==> src/rtl/i2c_access_arbiter.sv <==
// Round-robin arbiter sharing one I2C master between diagnostics clients.
// One byte transaction per grant, with a start-to-done watchdog on the master.
module i2c_access_arbiter #(
  parameter int g_requesters = 4,
  parameter int g_timeout    = 2_000_000
) (
  input  logic                        clk,
  input  logic                        rst,
  input  logic [g_requesters-1:0]     Req_ib,
  input  logic [g_requesters*7-1:0]   Addr_ib,
  input  logic [g_requesters-1:0]     Rnw_ib,
  input  logic [g_requesters*8-1:0]   Wdata_ib,
  output logic [g_requesters-1:0]     Grant_ob,
  output logic [g_requesters-1:0]     Done_ob,
  output logic [7:0]                  Rdata_ob8,
  output logic                        Err_o,
  output logic                        MStart_o,
  output logic [6:0]                  MAddr_ob7,
  output logic                        MRnw_o,
  output logic [7:0]                  MWdata_ob8,
  output logic                        MAbort_o,
  input  logic                        MBusy_i,
  input  logic                        MDone_i,
  input  logic                        MNack_i,
  input  logic [7:0]                  MRdata_ib8
);
  localparam int IW = (g_requesters > 1) ? $clog2(g_requesters) : 1;
  localparam int TW = $clog2(g_timeout);

  typedef enum logic [2:0] {S_IDLE, S_ARB, S_START, S_WAIT, S_DONE} state_t;

  state_t                  state_q, state_d;
  logic [IW-1:0]           rr_q, rr_d;
  logic [IW-1:0]           gidx_q, gidx_d;
  logic [g_requesters-1:0] grant_q, grant_d;
  logic [6:0]              maddr_q, maddr_d;
  logic                    mrnw_q, mrnw_d;
  logic [7:0]              mwdata_q, mwdata_d;
  logic [7:0]              rdata_q, rdata_d;
  logic                    err_q, err_d;
  logic                    mstart_q, mstart_d;
  logic [TW-1:0]           timer_q, timer_d;
  logic                    abort;
  logic                    win_found;
  int                      win_idx;

  always_comb begin
    win_found = 1'b0;
    win_idx   = 0;
    // Scan starting at the round-robin pointer so the last winner goes to the back.
    for (int k = 0; k < g_requesters; k++) begin
      if (!win_found && Req_ib[(int'(rr_q) + k) % g_requesters]) begin
        win_found = 1'b1;
        win_idx   = (int'(rr_q) + k) % g_requesters;
      end
    end
  end

  always_comb begin
    state_d  = state_q;
    rr_d     = rr_q;
    gidx_d   = gidx_q;
    grant_d  = grant_q;
    maddr_d  = maddr_q;
    mrnw_d   = mrnw_q;
    mwdata_d = mwdata_q;
    rdata_d  = rdata_q;
    err_d    = err_q;
    mstart_d = 1'b0;
    timer_d  = timer_q;
    abort    = 1'b0;
    case (state_q)
      S_IDLE: if (|Req_ib) state_d = S_ARB;
      S_ARB: begin
        if (!win_found) begin
          state_d = S_IDLE;
        end else if (!MBusy_i) begin
          grant_d          = '0;
          grant_d[win_idx] = 1'b1;
          gidx_d           = IW'(win_idx);
          maddr_d          = Addr_ib[win_idx*7 +: 7];
          mrnw_d           = Rnw_ib[win_idx];
          mwdata_d         = Wdata_ib[win_idx*8 +: 8];
          state_d          = S_START;
        end
      end
      S_START: begin
        mstart_d = 1'b1;
        timer_d  = '0;
        state_d  = S_WAIT;
      end
      S_WAIT: begin
        // A completion in the final timer cycle takes priority over the abort.
        if (MDone_i) begin
          if (mrnw_q) rdata_d = MRdata_ib8;
          err_d   = MNack_i;
          state_d = S_DONE;
        end else if (timer_q == TW'(g_timeout - 1)) begin
          abort   = 1'b1;
          err_d   = 1'b1;
          state_d = S_DONE;
        end else begin
          timer_d = timer_q + TW'(1);
        end
      end
      S_DONE: begin
        rr_d    = (int'(gidx_q) == g_requesters - 1) ? '0 : gidx_q + IW'(1);
        grant_d = '0;
        state_d = S_IDLE;
      end
      default: state_d = S_IDLE;
    endcase
  end

  always_ff @(posedge clk or posedge rst) begin
    if (rst) begin
      state_q  <= S_IDLE;
      rr_q     <= '0;
      gidx_q   <= '0;
      grant_q  <= '0;
      maddr_q  <= '0;
      mrnw_q   <= 1'b0;
      mwdata_q <= '0;
      rdata_q  <= '0;
      err_q    <= 1'b0;
      mstart_q <= 1'b0;
      timer_q  <= '0;
    end else begin
      state_q  <= state_d;
      rr_q     <= rr_d;
      gidx_q   <= gidx_d;
      grant_q  <= grant_d;
      maddr_q  <= maddr_d;
      mrnw_q   <= mrnw_d;
      mwdata_q <= mwdata_d;
      rdata_q  <= rdata_d;
      err_q    <= err_d;
      mstart_q <= mstart_d;
      timer_q  <= timer_d;
    end
  end

  assign Grant_ob   = grant_q;
  assign Done_ob    = (state_q == S_DONE) ? grant_q : '0;
  assign Rdata_ob8  = rdata_q;
  assign Err_o      = err_q;
  assign MStart_o   = mstart_q;
  assign MAddr_ob7  = maddr_q;
  assign MRnw_o     = mrnw_q;
  assign MWdata_ob8 = mwdata_q;
  assign MAbort_o   = abort;
endmodule

==> config.mk <==
export PLATFORM = asap7
export DESIGN_NAME = i2c_access_arbiter
export DESIGN_NICKNAME = d
export VERILOG_FILES = /design/src/rtl/i2c_access_arbiter.sv
export SDC_FILE = /design/constraint.sdc
export NUM_CORES = 1
export LEC_CHECK = 0
export BUFFER_PORTS_ARGS = -buffer_cell BUFx2_ASAP7_75t_R
export CAP_MARGIN = 25
export CORE_UTILIZATION = 48
export CORNER = TC
export DETAILED_ROUTE_END_ITERATION = 12
export HOLD_SLACK_MARGIN = 8.0
export PLACE_DENSITY = 0.9
export SYNTH_ARGS = -nofsm -noshare
export SYNTH_HDL_FRONTEND = slang
export SYNTH_SLANG_ARGS = --single-unit
==> constraint.sdc <==
# times in ps, capacitances in fF
create_clock -name clk -period 350 [get_ports clk]
set_clock_uncertainty 20 [all_clocks]
set_input_delay 17.5 -clock clk [delete_from_list [all_inputs] [get_ports clk]]
set_output_delay 17.5 -clock clk [all_outputs]
set_load 1 [all_outputs]
## Yosys cells after proc, flatten, opt, wreduce, memory -nomap -nowiden

Index checks and enable logic that the tools add are counted.

| word-level totals | value |
|---|---|
| register bits | 58 |
| bits of input ports | 81 |
| output and inout bits | 35 |
| word-level logic and storage cells | 107 |

| cells by class | value |
|---|---|
| add/sub/neg operators | 5 |
| $mul | 1 |
| $lt $le $gt $ge | 6 |
| equality and inequality tests | 13 |
| shifts and indexed selects | 2 |
| muxes and demuxes | 44 |
| bitwise gates (word level) | 4 |
| reduce and logical (&&, ||, !) cells | 21 |

Operators by type and width:

| kind | number |
|---|---|
| $mux W32 | 3 |
| $mux W21 | 2 |
| $pmux W21 S2 | 1 |
| $ge A32 B1 Y1 const B | 1 |
| $lt A32 B4 Y1 const B | 1 |
| $mul A32 B4 Y32 const B | 1 |
| $shiftx A28 B32 Y7 | 1 |
| $shiftx A32 B32 Y8 | 1 |
| $add A21 B1 Y21 const B | 1 |
| $eq A21 B21 Y1 const B | 1 |
| $mux W1 | 20 |
| $mux W3 | 5 |
| $reduce_and A3 Y1 | 5 |
| $lt A3 B4 Y1 const B | 3 |
| $mux W4 | 3 |
| $pmux W3 S4 | 1 |
| $bmux W1 S2 | 5 |
| $ne A2 B2 Y1 const B | 5 |
| $pmux W4 S2 | 1 |
| $eq A3 B2 Y1 const B | 2 |
| $ne A3 B3 Y1 const B | 2 |
| $reduce_bool A2 Y1 | 3 |
| $reduce_or A2 Y1 | 3 |
| $add A2 B1 Y2 const B | 2 |
| 14 further kinds | 23 |

## Logic depth before layout (Yosys ltp)

Gate-level depths: netlist of the first run.

| depth | value |
|---|---|
| depth in word-level cells | 21 |
| depth in mapped cells | 9 |
| gate-level depth less buffers | 6 |

## Least setup slack after synthesis of the first run

No wires, ideal clock.

| path | value |
|---|---|
| kind | register to register |
| start point | register timer_q[6] |
| end point | register timer_q[17] |
| setup time | 18.5 ps |
| data arrival time | 302.6 ps |
| required time | 311.5 ps |
| setup slack | 8.9 ps |
| cell stages (with the launch flop) | 8 |
| buffers on the path | 1 |
| clock period less this slack | 341.1 ps |
| path through | DFFASRHQNx1 > OR5x1 > OR4x1 > OR4x1 > AO21x1 > BUFx6f > XOR2x2 > AND2x4 |

| on the way | value |
|---|---|
| cells in the longest elaborated chain, start to end | 4 |
| elaborated cells between the ends (all ways) | 7 |
| those cells by class | add/sub: 1; eq/ne: 2; mux: 3; reduce/logical: 1 |

Ends and longest elaborated chain:

| element | RTL line | RTL |
|---|---|---|
| from (decl) | 42 | `logic [TW-1:0] timer_q, timer_d;` |
| from (signal assigned) | 139 | `timer_q <= timer_d;` |
| $add A21 B1 Y21 | 103 | `timer_d = timer_q + TW'(1);` |
| $mux W21 | 98 | `end else if (timer_q == TW'(g_timeout - 1)) begin` |
| $mux W21 | 94 | `if (MDone_i) begin` |
| $pmux W21 S2 | 72 | `case (state_q)` |

Parallel ways exist; a longest one is shown, timed or not. The select of a mux whose other input is x is not followed.
A chain may end at the register's enable or synchronous reset.

## Final worst setup path of the first run

| path | value |
|---|---|
| start point | register rr_q[0] |
| end point | register mwdata_q[4], in the netlist MWdata_ob8[4] |

| on the way | value |
|---|---|
| cells in the longest elaborated chain, start to end | 13 |
| elaborated cells between the ends (all ways) | 36 |
| those cells by class | add/sub: 3; shift: 1; mux: 19; bitwise: 3; reduce/logical: 10 |

Ends and longest elaborated chain:

| element | RTL line | RTL |
|---|---|---|
| from (decl) | 33 | `logic [IW-1:0] rr_q, rr_d;` |
| from (signal assigned) | 130 | `rr_q <= rr_d;` |
| $add A2 B1 Y2 or $bmux W1 S2 (tied branches) | 52, 54 |  |
| $bmux W1 S2 or $mux W1 (tied branches) | 52 | `if (!win_found && Req_ib[(int'(rr_q) + k) % g_requesters]) begin` |
| $mux W1 (not written as such) | 52 |  |
| $mux W1 (not written as such) or $logic_not A1 Y1 (tied branches) | 52 |  |
| $logic_and A1 B1 Y1 | 52 |  |
| $mux W1 | 52 |  |
| $logic_not A1 Y1 | 52 |  |
| $logic_and A1 B1 Y1 | 52 |  |
| $mux W1 | 52 |  |
| $logic_not A1 Y1 | 52 |  |
| $logic_and A1 B1 Y1 | 52 |  |
| $mux W32 or $mux W1 (tied branches) | 52 |  |
| $shiftx A32 B32 Y8 or $reduce_and A3 Y1 (tied branches) | - |  |
| to (signal assigned) | 135 | `mwdata_q <= mwdata_d;` |
| to (decl) | 38 | `logic [7:0] mwdata_q, mwdata_d;` |

Parallel ways exist; a longest one is shown, timed or not. The select of a mux whose other input is x is not followed.

==> run summary, run 1 <==
In the finished design, the share of the clock period the worst path needs comes to a little under 100%. The final route contains between 5,000 and 6,000 vias. The wire length of the first global-routing pass is ~2.3 mm. Yosys attributes the largest share of cell area to DFFASRHQNx1_ASAP7_75t_R 43%, AO21x1_ASAP7_75t_R 7.5%, OA211x2_ASAP7_75t_R 5.4%.

The post-layout utilization of the core is between 70% and 80%. The number of violations of the max-capacitance limit is 0. Timing analysis after detailed placement gives a worst setup slack of ~9.2 ps. The largest vdd supply drop came out at 6.72 mV. The final-report hold violation count was 0.

The post-synthesis cell count came out at between 300 and 400. The flow ran to the end, and the final reports show no timing, DRC or antenna violations. For this run, the top clock speed supported by timing is slightly below 3000 MHz. In this run the tool buffered the top-level ports with about 120 buffer cells. The pre-antenna-repair detailed-routing pass consisted of 4 iterations. 0 antenna diodes ended up in the layout. The die is about 12 um wide. Leaving out fill and tap cells, the most frequent cells in the layout are 235 x BUFx2_ASAP7_75t_R, 58 x DFFASRHQNx1_ASAP7_75t_R, 58 x TIEHIx1_ASAP7_75t_R.

The final total negative setup slack is 0 ps. Summed over all instances, the cell type with the most area after synthesis is DFFASRHQNx1_ASAP7_75t_R. The maximum count of clock buffers along a single path came out at 2. The maximum fanout along the worst path is 17. The clock tree root buffer cell is BUFx2_ASAP7_75t_R.

The critical path in this run is classified as reg2reg. The data arrival time of the critical path is ~380 ps. Counting tap cells, the placed design contains a total of 626 instances. The number of buffers added by the clock tree synthesis step came out at 9.

Among all flip-flop cells after synthesis, the most frequent one is DFFASRHQNx1_ASAP7_75t_R. The count of warnings emitted by yosys came out at 1. In the global route stage, overall resource usage came out at between 10% and 20%. The final setup violation count came out at 0. Headroom to the max-slew limit came out at approximately a fifth.

The CTS clock-pin slew for the worst setup and hold paths came out at approximately 33 ps. The total M3 wirelength after detailed routing is around 800 um. The wire-length estimate of the detail-placed layout is 931 um. The smallest setup slack after layout came out at between 3 and 4 ps. The clock drives 58 sinks. The global route total overflow is 0.

The finished layout holds between 700 and 800 standard cells, fillers aside. The worst setup path is captured at a flip-flop. The clock tree from TritonCTS is built.

The final-stage net count came out at around 760. The wire length after detailed routing came out at roughly 1.5 mm. The core outline area came out at between 100 and 150 um^2. The startpoint identified for the worst register-to-register timing path is rr_q[0]$_DFFE_PP0P_. The slew of the pin with the lowest slew margin came out at ~250 ps. The library cell used most frequently in the layout, excluding fill and tap cells, is BUFx2_ASAP7_75t_R. The clock insertion delay at the later pin of the skew report is around 63 ps.

The H-tree depth reported by CTS is 3. Summing internal, switching and leakage power gives 1.02 mW. Setup repair after global routing left no endpoint under its margin. The area of placed instances is 65.0 um^2. The synthesis-to-layout area growth came out at 45.4%. Fill cells in the final layout number between 400 and 500. The flip-flop and latch count after synthesis is 58. The final estimated routing congestion in global placement came out at roughly 0.59. The number of nets with antenna violations after detailed routing is 0. The number of global-route vias before repair is 4,790.

In the final layout, the share of cells above drive strength 1 is 51.1%. The post-synthesis instance area is around 52 um^2. The detailed router put a total of about 440 um of wire on M2. Dividing total power by cell area gives a power density of 13,600 nW/um^2.

The share of flip-flops with an asynchronous set or reset came out at between 90% and 100%. The count of routing violations after the opening detailed-route iteration is 160. The clock period minus worst slack came out at between 300 and 400 ps. The standard-cell row count is 38. The launching instance or port of the critical path is rr_q[0]$_DFFE_PP0P_. The post-detailed-route DRC marker count came out at 0. The count of different cell masters after synthesis is 31. The mean number of vias per cell came out at between 6 and 7. The number of slew-limit violations in the final report came out at 0. between 100 and 150 I/O pins were placed. The class of the tightest hold or removal check is in2async. The required arrival time at the worst endpoint is 387 ps. The initial standard-cell utilization of the core is approximately 49%.

The analysis attributes to cell leakage a power of about 56 nW. The pin count of the biggest net entering global routing came out at 59. The die covers about 150 um^2. After detailed routing, the average wire length per cell comes to between 2 and 2.5 um. The finished cells cover 75.0 um^2. Summing the sequential cell areas from Yosys gives between 40% and 50% of the chip area. Each instance of the synthesized netlist takes up on average approximately 0.14 um^2. Summed over its instances, the top area cell type makes up a little over two fifths of the synthesized netlist area. STA classifies the critical path startpoint as a flip-flop.

The M4 wire length came out at between 150 and 200 um. The height of the die is ~12 um. The smallest hold slack came out at between 6 and 7 ps.
-- registers in the layout, indices dropped and copies added, names as in the netlist --
name / cells
gidx_q: 2
rr_q: 2
Grant_ob: 4
state_q: 3
MWdata_ob8: 8
Rdata_ob8: 8
MStart_o: 1
Err_o: 1
MAddr_ob7: 7
MRnw_o: 1
timer_q: 21
-- what timing repair did --
item	CTS	global route
endpoints found under the setup margin	0	16
setup buffers	0	4
hold endpoints to repair	86	1
hold buffers	107	1
gates resized for setup	0	3
-- layout make-up --
cell class	instances	area, um^2	area share [%]
clock buffer	15	1.43	1.90
clock inverter	1	0.0729	0.0971
inverter	46	2.03	2.70
multi-input combinational	251	26.0	34.7
sequential	58	22.0	29.3
tap	76	2.22	2.95
tie	58	2.54	3.38
timing repair buffer	250	18.7	25.0
-- critical path: stages (launching register included) --
cell                     delay (ps)
DFFASRHQNx1_ASAP7_75t_R          84
AO21x1_ASAP7_75t_R               35
NAND2x1_ASAP7_75t_R              20
OAI21x1_ASAP7_75t_R              49
AND2x2_ASAP7_75t_R               48
AO221x1_ASAP7_75t_R              37
BUFx2_ASAP7_75t_R                22
AO21x1_ASAP7_75t_R               20
-- layer usage --
| metal | vias to the layer above | GRT usage [%] | share of wire, % |
|---|---|---|---|
| M1 | 1863 | - | - |
| M2 | 2615 | 23.6 | 29 |
| M3 | 507 | 26.3 | 53 |
| M4 | 90 | 3.66 | 12 |
| M5 | 0 | 5.14 | 5.8 |
| M6 | 0 | 0 | 0 |
| M7 | - | 0 | 0 |
-- power by group --
group	internal (mW)	switching, mW	total (mW)
logic	0.302	0.278	0.580
registers	0.251	0.0536	0.305
clock network	0.0658	0.0702	0.136
total	0.619	0.402	1.02
-- cells in the mapped netlist (all sizes together) (3+ instances only) --
library cell   n
OR4            8
OA21          15
AO32           4
AND2          15
AO221         12
AND5           3
NAND2         21
BUF           24
XOR2           8
OA211         24
NOR2          26
OR2            8
INV           46
OR3           17
DFFASRHQN     58
AO21          44
AND3          20
OAI21         12
-- logic make-up after synthesis --
kind of cell | share of synthesized area (%)
AO/OA/AOI/OAI | 26.0
XOR/XNOR | 2.49
other | 0.0847
flip-flops | 42.6
buffers and inverters | 7.46
AND/OR/NAND/NOR | 21.4
-- worst paths after layout --
check | slack (ps) | endpoint | cells past startpoint
min in group clk | 13 | MAddr_ob7[4]$_DFFE_PP0P_ | 5
worst min-delay path | 6 | MWdata_ob8[0]$_DFFE_PP0P_ | 3
max in group asynchronous | 247 | timer_q[4]$_DFFE_PP0P_ | 3
worst min register to register | 38 | timer_q[5]$_DFFE_PP0P_ | 1
worst max register to register | 3 | MWdata_ob8[4]$_DFFE_PP0P_ | 7
worst max-delay path | 3 | MWdata_ob8[4]$_DFFE_PP0P_ | 7
Power figures use the tool's default switching activity.
==> run 2: changes to the inputs <==
CELL_PAD_IN_SITES_DETAIL_PLACEMENT = 1   (was unset)
CELL_PAD_IN_SITES_GLOBAL_PLACEMENT = 1   (was unset)
CORE_ASPECT_RATIO = 0.9   (was unset)
CORE_UTILIZATION = 37   (was 48)
==> run 2 against run 1 <==
The run now ends with setup timing unresolved. Routed wire length up 20%. Die area is 25% higher. Cell count grew 0.93%.
==> run summary, run 2 (synthesis results as in run 1) <==
The power density relative to cell area is 14,300 nW/um^2 (+5.2%). The final-stage net count came out at 757 (+0.26%). The data arrival time of the critical path was 383 ps (about the same). The relative max-transition margin came out at 66.6% (+45 points).

The worst hold path belongs to the class in2reg. The CTS clock-pin slew for the worst setup and hold paths came out at 22 ps (-11 ps). The final-report hold violation count is 0 (unchanged). The number of slew-limit violations in the final report came out at 0 (unchanged). The clock period minus worst slack came out at 356 ps (+9.12 ps). The core outline area is 137 um^2 (+30%). The final cycle utilization of the critical path was 102% (+2.6 points). The count of routing violations after the opening detailed-route iteration was 110 (-31%). The maximum fanout along the worst path came out at 28 (+11). Leaving out fill and tap cells, the most frequent cell in the layout is BUFx2_ASAP7_75t_R. The height of the die is 13.2 um (+6.7%). The buffers plus inverters on the worst setup path came out at 4 (+3). The critical path goes through INVx1 -> OA211x2 -> OAI21x1 -> BUFx6f -> AO21x1 -> AO221x1 -> BUFx2 -> AO21x1 -> BUFx2. The count of cells along the worst register-to-register path came out at 9 (+2). The smallest setup slack after layout is -5.63 ps (-9.12 ps). The antenna cell count is 0 (unchanged). The startpoint identified for the worst register-to-register timing path is rr_q[1]$_DFFE_PP0P_. The number of violations of the max-capacitance limit came out at 0 (unchanged). The setup path with the least slack is of type reg2reg. The area taken by flip-flops and latches is 22.0 um^2 (unchanged). The count of pins on the block boundary came out at 116 (unchanged).

The global route total overflow is 0 (unchanged). The post-detailed-route DRC marker count came to 0 (unchanged). The delay of the slowest cell on the worst path came out at 71 ps (-13 ps). The routed via count is 5,279 (+4.0%). The pin count of the biggest net entering global routing came out at 29 (-51%). The setup slack of the worst register-to-register path came to -6 ps (-9 ps). The number of global-route vias before repair is 4,900 (+2.3%).

TritonCTS built the clock tree. The initial standard-cell utilization of the core is 37.6% (-11 points). The routed wirelength normalized by instance count came out at 2.38 um (+19%).

The post-route non-filler standard cell count came out at 762 (+0.93%). The post-detailed-placement half-perimeter wirelength is 1.09 mm (+17%). The final estimated routing congestion in global placement came out at 0.591 (+0.89%). The mean number of vias per cell came out at 6.93 (+3.1%).

The design area is 75.8 um^2 (+0.97%). The final reports fail on setup timing. The run finished, with violations left. The number of flip-flops under the largest register name came to 21 (unchanged). The clock insertion delay at the later pin of the skew report is 63 ps (about the same). The required arrival time at the worst endpoint is 377 ps (-10 ps). The area of placed instances came to 65.3 um^2 (+0.54%). The layout cell share with drive strength beyond 1 came out at 51.0% (-0.075 points).

STA classifies the critical path startpoint as a flip-flop. The final setup violation count came to 2 (+2). The wire length after detailed routing came out at 1.82 mm (+20%).

The library cells used most frequently in the layout, excluding fill and tap cells, are 222 x BUFx2_ASAP7_75t_R, 58 x DFFASRHQNx1_ASAP7_75t_R, 58 x TIEHIx1_ASAP7_75t_R. The total clock sinks came to 58 (unchanged). The number of detailed-route iterations in the first pass is 4 (unchanged). The number of port buffers is 115 (unchanged). The die extent in x is 14.5 um (+17%).

The synthesis-to-layout area growth is 46.8%. The worst hold path terminates at Rdata_ob8[2]$_DFFE_PP0P_. The worst register-to-register path ends at MWdata_ob8[3]$_DFFE_PP0P_. The slew of the pin with the lowest slew margin came out at 107 ps (-145 ps). Along the worst hold path, the cell count comes to 5. The largest vdd supply drop is 3.42 mV (-49%). Counting flops per register, the top entry is timer_q.

The number of placed instances, taps included is 632 (+0.96%). On the critical path, the stage with the largest delay is an instance of DFFASRHQNx1_ASAP7_75t_R. The standard-cell row count is 41 (+7.9%). The maximum count of clock buffers along a single path came out at 2 (unchanged). The dominant delay contributor by cell family on the critical path is compound AO/OA/AOI/OAI gates.

The kind of end point of the critical path is a flip-flop. The launching instance or port of the critical path is rr_q[1]$_DFFE_PP0P_. The number of nets with antenna violations after detailed routing is 0 (unchanged).

The leakage power came out at 57.5 nW (+1.9%). The wire length of the first global-routing pass is 2.62 mm (+13%). The overall track demand over capacity in global routing came out at 10.9% (-1.2 points). The worst hold path begins at MRdata_ib8[2]. The post-layout utilization of the core is 55.1% (-16 points). The number of buffers added by the clock tree synthesis step is 9 (unchanged).

The area enclosed by the die boundary is 191 um^2 (+25%). The H-tree depth reported by CTS is 3 (unchanged). The number of filler instances in the final layout is 1,054 (+120%). The maximum achievable frequency is 2810 MHz (-2.6%). The area used by multi-input combinational logic is 25.9 um^2 (-0.67%).

CTS placed an instance of BUFx4_ASAP7_75t_R at the clock tree root.
-- run 2: cell types whose count changed in the layout (fill, tap and decap cells not counted), sizes merged --
| cell | before | now |
|---|---|---|
| BUF | 265 | 266 |
-- run 2: layout make-up --
class | count | area share (%)
clock inverter | 1 | 0.0962
inverter | 46 | 2.67
tie | 58 | 3.35
clock buffer | 14 | 2.27
tap | 82 | 3.16
multi-input combinational | 251 | 34.1
sequential | 58 | 29.0
timing repair buffer | 252 | 25.3
-- run 2: worst min-delay path, stage by stage --
cell and delay, ps:
BUFx2_ASAP7_75t_R 15, BUFx2_ASAP7_75t_R 17, BUFx2_ASAP7_75t_R 17, OA21x2_ASAP7_75t_R 22
BUFx2_ASAP7_75t_R 17
-- run 2: power by group --
group | total, mW | switching [mW] | internal [mW]
Combinational | 0.614 | 0.296 | 0.318
Clock | 0.164 | 0.0733 | 0.0903
Sequential | 0.307 | 0.0547 | 0.252
-- run 2: what timing repair did --
action	CTS	global route
endpoints found under the hold margin	64	4
setup endpoints to repair	1	15
gates cloned	0	1
hold buffers	102	4
resized for setup	1	1
setup buffers	0	8
-- run 2: worst max path at each step --
| stage | cells after the start | endpoint |
|---|---|---|
| final | 9 | MWdata_ob8[3]$_DFFE_PP0P_ |
| after global routing | 9 | MWdata_ob8[3]$_DFFE_PP0P_ |
| after CTS | 9 | MRnw_o$_DFFE_PP0P_ |
| after detailed placement | 6 | timer_q[17]$_DFFE_PP0P_ |
| after global placement | 6 | timer_q[17]$_DFFE_PP0P_ |
| after floorplan | 7 | timer_q[17]$_DFFE_PP0P_ |
-- run 2: metal layers --
| metal | vias up | wire [um] | track usage [%] |
|---|---|---|---|
| M7 | - | 0 | 0 |
| M6 | 0 | 0 | 0 |
| M5 | 0 | 85 | 3.88 |
| M4 | 94 | 187 | 2.98 |
| M3 | 468 | 955 | 23.3 |
| M2 | 2851 | 587 | 22.8 |
| M1 | 1866 | - | - |
-- run 2: through the flow --
stage	setup TNS, ps	power, mW	setup slack (ps)	hold slack [ps]
CTS	0	1.03	4.28	8.43
global route	-1.61	1.11	-1.35	9.38
finish	-6.59	1.08	-5.63	10.8
global placement	0	0.785	9.69	25.0
detailed placement	0	0.796	5.37	25.1
floorplan	0	0.666	8.88	8.17
==> run 3: changes to the inputs <==
ABC_AREA = 1   (was unset)
CORE_UTILIZATION = 39   (was 37)
PLACE_DENSITY = 0.91   (was 0.9)
SLEW_MARGIN = 20   (was unset)
==> run 3 against run 2 <==
The flow still finishes with violations (setup timing). Clock power increased by 8%. Combinational power increased by 140%. Sequential share of layout area decreased by 8.8 points. Non-clock buffer count increased by 173. Via count increased by 48%. Utilization increased by 7.9 points. Synthesized area increased by 32%.
==> run summary, run 3 <==
The number of buffers added by the clock tree synthesis step came out at 9 (unchanged). The post-route non-filler standard cell count is 1,117 (+47%). The flip-flop and latch count after synthesis is 58 (unchanged).

The standard-cell row count is 46 (+12%). The kind of end point of the critical path is a flip-flop. The count of different cell masters after synthesis was 32 (+3.2%).

The number of nets with antenna violations after detailed routing came out at 0 (unchanged). The routed wirelength normalized by instance count came out at 2.94 um (+23%). The share of synthesized area occupied by flip-flops and latches is 32.4% (-10 points). The leakage power came out at 90.4 nW (+57%). The antenna cell count came to 0 (unchanged). The tightest min-delay check is of the in2reg type.

The maximum fanout along the worst path is 10 (-64%). The clock period minus worst slack is 424 ps (+68.5 ps). The number of detailed-route iterations in the first pass is 5 (+1). Compared with the post-synthesis result, the final layout area differs by 59.9%.

The smallest hold slack came out at 8.22 ps (-2.60 ps). The fraction of synthesized cell area taken by the top area cell type is 32.4% (-10 points). The tree is rooted in a BUFx4_ASAP7_75t_R.

The count of pins on the block boundary is 116 (unchanged). The number of port buffers came out at 115 (unchanged). The number of global-route vias before repair came out at 7,029 (+43%). The routed via count came to 7,819 (+48%). The post-place setup slack is -43.5 ps (-48.9 ps). The most used flip-flop cell after synthesis is DFFASRHQNx1_ASAP7_75t_R. The checks that failed: setup timing. The slew of the pin with the lowest slew margin is 121 ps (+14.0 ps). The clock insertion delay at the later pin of the skew report is 66 ps (+3 ps). The critical setup path kind is reg2reg. The final estimated routing congestion in global placement came out at 0.574 (-2.8%). Ranked by instance count, the synthesized netlist is headed by 92 x NAND2x1_ASAP7_75t_R, 84 x INVx1_ASAP7_75t_R, 63 x NOR2x1_ASAP7_75t_R. The total clock sinks is 58 (unchanged). The core outline area is 172 um^2 (+25%). The run finished, with violations left. The most flop-heavy register is timer_q.

The area taken by flip-flops and latches came to 22.0 um^2 (unchanged). The wire length of the first global-routing pass came out at 4.04 mm (+54%). The data arrival time of the critical path was 451 ps (+68 ps).

The area used by multi-input combinational logic came to 40.7 um^2 (+57%). The post-synthesis cell count came out at 551 (+45%). The post-detailed-route DRC marker count is 0 (unchanged).

The final setup violation count came out at 34 (+32). The smallest setup slack after layout came to -74.2 ps (-68.5 ps). In the layout the commonest cells are 323 x BUFx2_ASAP7_75t_R, 78 x INVx1_ASAP7_75t_R, 78 x NAND2x1_ASAP7_75t_R.

The post-synthesis instance area came out at 67.9 um^2 (+32%). The post-layout utilization of the core is 63.0% (+7.9 points). The maximum count of clock buffers along a single path is 2 (unchanged). The height of the die came to 14.5 um (+10%). Ranked by total cell area, the synthesized netlist is headed by DFFASRHQNx1_ASAP7_75t_R 32%, NAND2x1_ASAP7_75t_R 12%, AOI21x1_ASAP7_75t_R 8.4%.

The area enclosed by the die boundary is 231 um^2 (+21%). The overall track demand over capacity in global routing came out at 14.4% (+3.6 points). The cell depth of the worst min-delay path is 6 (+1). Of all cell types, the one taking the most synthesized area is DFFASRHQNx1_ASAP7_75t_R. TritonCTS built the clock tree. The count of warnings emitted by yosys is 1 (unchanged). The pin count of the biggest net entering global routing came to 34 (+17%). The count of cells along the worst register-to-register path came out at 13 (+4).

The maximum achievable frequency came out at 2360 MHz (-16%). The die extent in x is 15.9 um (+10%). The number of slew-limit violations in the final report came out at 0 (unchanged).

The required arrival time at the worst endpoint is 377 ps (about the same). The number of placed instances, taps included is 856 (+35%). The count of routing violations after the opening detailed-route iteration is 126 (+15%). The mean number of vias per cell came out at 7.00 (+1.0%). The final-stage net count is 1,101 (+45%). The setup slack of the worst register-to-register path is -74 ps (-69 ps). The average size of a mapped cell came out at 0.123 um^2 (-9.5%). The number of violations of the max-capacitance limit is 0 (unchanged). The share of flip-flops with an asynchronous set or reset is 100% (unchanged). The number of filler instances in the final layout came out at 1,441 (+37%).

The power density relative to cell area was 17,800 nW/um^2 (+24%). The post-detailed-placement half-perimeter wirelength came out at 1.34 mm (+23%). The library cell used most frequently in the layout, excluding fill and tap cells, is BUFx2_ASAP7_75t_R.

The relative max-transition margin is 62.3% (-4.4 points). The initial standard-cell utilization of the core is 39.4% (+1.9 points). The final-report hold violation count came out at 0 (unchanged).

Setup repair after global routing could not meet its margin everywhere. The largest vdd supply drop came out at 5.66 mV (+65%). The H-tree depth reported by CTS came out at 3 (unchanged). The number of flip-flops under the largest register name came to 21 (unchanged). The final cycle utilization of the critical path came out at 121% (+20 points). The CTS clock-pin slew for the worst setup and hold paths is 25 ps (+3 ps). The global route total overflow came to 0 (unchanged).

The worst setup path is launched from a flip-flop. By instance count, the leading cell after synthesis is NAND2x1_ASAP7_75t_R. The layout cell share with drive strength beyond 1 is 50.7% (-0.30 points).

The overall power consumption is 1.94 mW (+78%). The wire length after detailed routing was 3.28 mm (+81%).
==> run 3: cell types whose count changed in the layout (fill, tap and decap cells not counted), sizes merged, moves of 18 or more <==
cell,previous run,this run
BUF,266,441
NAND2,21,96
AOI21,2,49
INV,47,87
NOR2,26,66
OAI21,12,43
OA211,24,0
AO21,44,24
NAND3,0,18
==> run 3: power breakdown <==
group          leakage [nW]  switching (mW)  total, mW  internal, mW
Sequential             9.40          0.0565      0.308         0.251
Combinational          78.5           0.828       1.45         0.622
Clock                  2.44          0.0779      0.177        0.0995
Total                  90.4           0.962       1.94         0.973
==> run 3: cells by family after synthesis <==
| family | count (synthesis) | share of synthesized area, % |
|---|---|---|
| xor gates and xnor gates | 9 | 2.12 |
| AOI/OAI and AO/OA | 126 | 20.8 |
| other | 1 | 0.0644 |
| buffers and inverters | 111 | 9.64 |
| DFF | 58 | 32.4 |
| and+or+nand+nor | 246 | 35.0 |
==> run 3: final cells by class <==
class / count / share of cell area (%)
tie: 58 / 2.34
sequential: 58 / 20.2
inverter: 86 / 3.65
tap: 92 / 2.47
timing repair buffer: 425 / 32.0
timing repair inverter: 1 / 0.134
multi-input combinational: 381 / 37.4
clock buffer: 16 / 1.77
==> run 3: layer usage <==
layer,vias up,wire length [um],track usage (%)
M7,-,0,0
M6,0,0,0
M5,0,141,4.33
M4,121,443,5.24
M3,837,1700,32.1
M2,4228,998,28.1
M1,2633,-,-
==> run 3: critical path, stage by stage (launching register included) <==
cell and delay (ps):
DFFASRHQNx1_ASAP7_75t_R 87, INVx2_ASAP7_75t_R 32, BUFx3_ASAP7_75t_R 25, NOR2x1_ASAP7_75t_R 10, OAI21x1_ASAP7_75t_R 29, NAND2x2_ASAP7_75t_R 25, OAI21x1_ASAP7_75t_R 20, NOR2x1_ASAP7_75t_R 20
NOR2x2_ASAP7_75t_R 30, BUFx6f_ASAP7_75t_R 33, NAND2x1_ASAP7_75t_R 15, AOI21x1_ASAP7_75t_R 18, NOR2x1_ASAP7_75t_R 18, AOI21x1_ASAP7_75t_R 16
==> run 3: through the flow <==
| stage | cell area, um^2 | setup TNS (ps) |
|---|---|---|
| 3_5_place_dp | 85.8 | -632 |
| 6_report | 109 | -1378 |
| 4_1_cts | 104 | -539 |
| 2_1_floorplan | 71.4 | -120 |
| 5_1_grt | 109 | -1474 |
| 3_3_place_gp | 85.8 | -431 |
==> run 3: path summary, 6_finish.rpt <==
check / startpoint / to
setup / recovery: rr_q[0]$_DFFE_PP0P_ / MWdata_ob8[0]$_DFFE_PP0P_
hold / removal: Addr_ib[23] / MAddr_ob7[2]$_DFFE_PP0P_
setup reg to reg: rr_q[0]$_DFFE_PP0P_ / MWdata_ob8[0]$_DFFE_PP0P_
hold reg to reg: Err_o$_DFFE_PP0P_ / Err_o$_DFFE_PP0P_
max in group asynchronous: rst / Rdata_ob8[1]$_DFFE_PP0P_
min in group asynchronous: rst / Grant_ob[3]$_DFFE_PP0P_
==> run 3: timing repair <==
item	CTS	global route
cloned	4	2
setup buffers	17	17
setup endpoints to repair	32	43
pin swaps	13	11
hold buffers	180	25
endpoints found under the hold margin	59	10
resized for setup	31	26
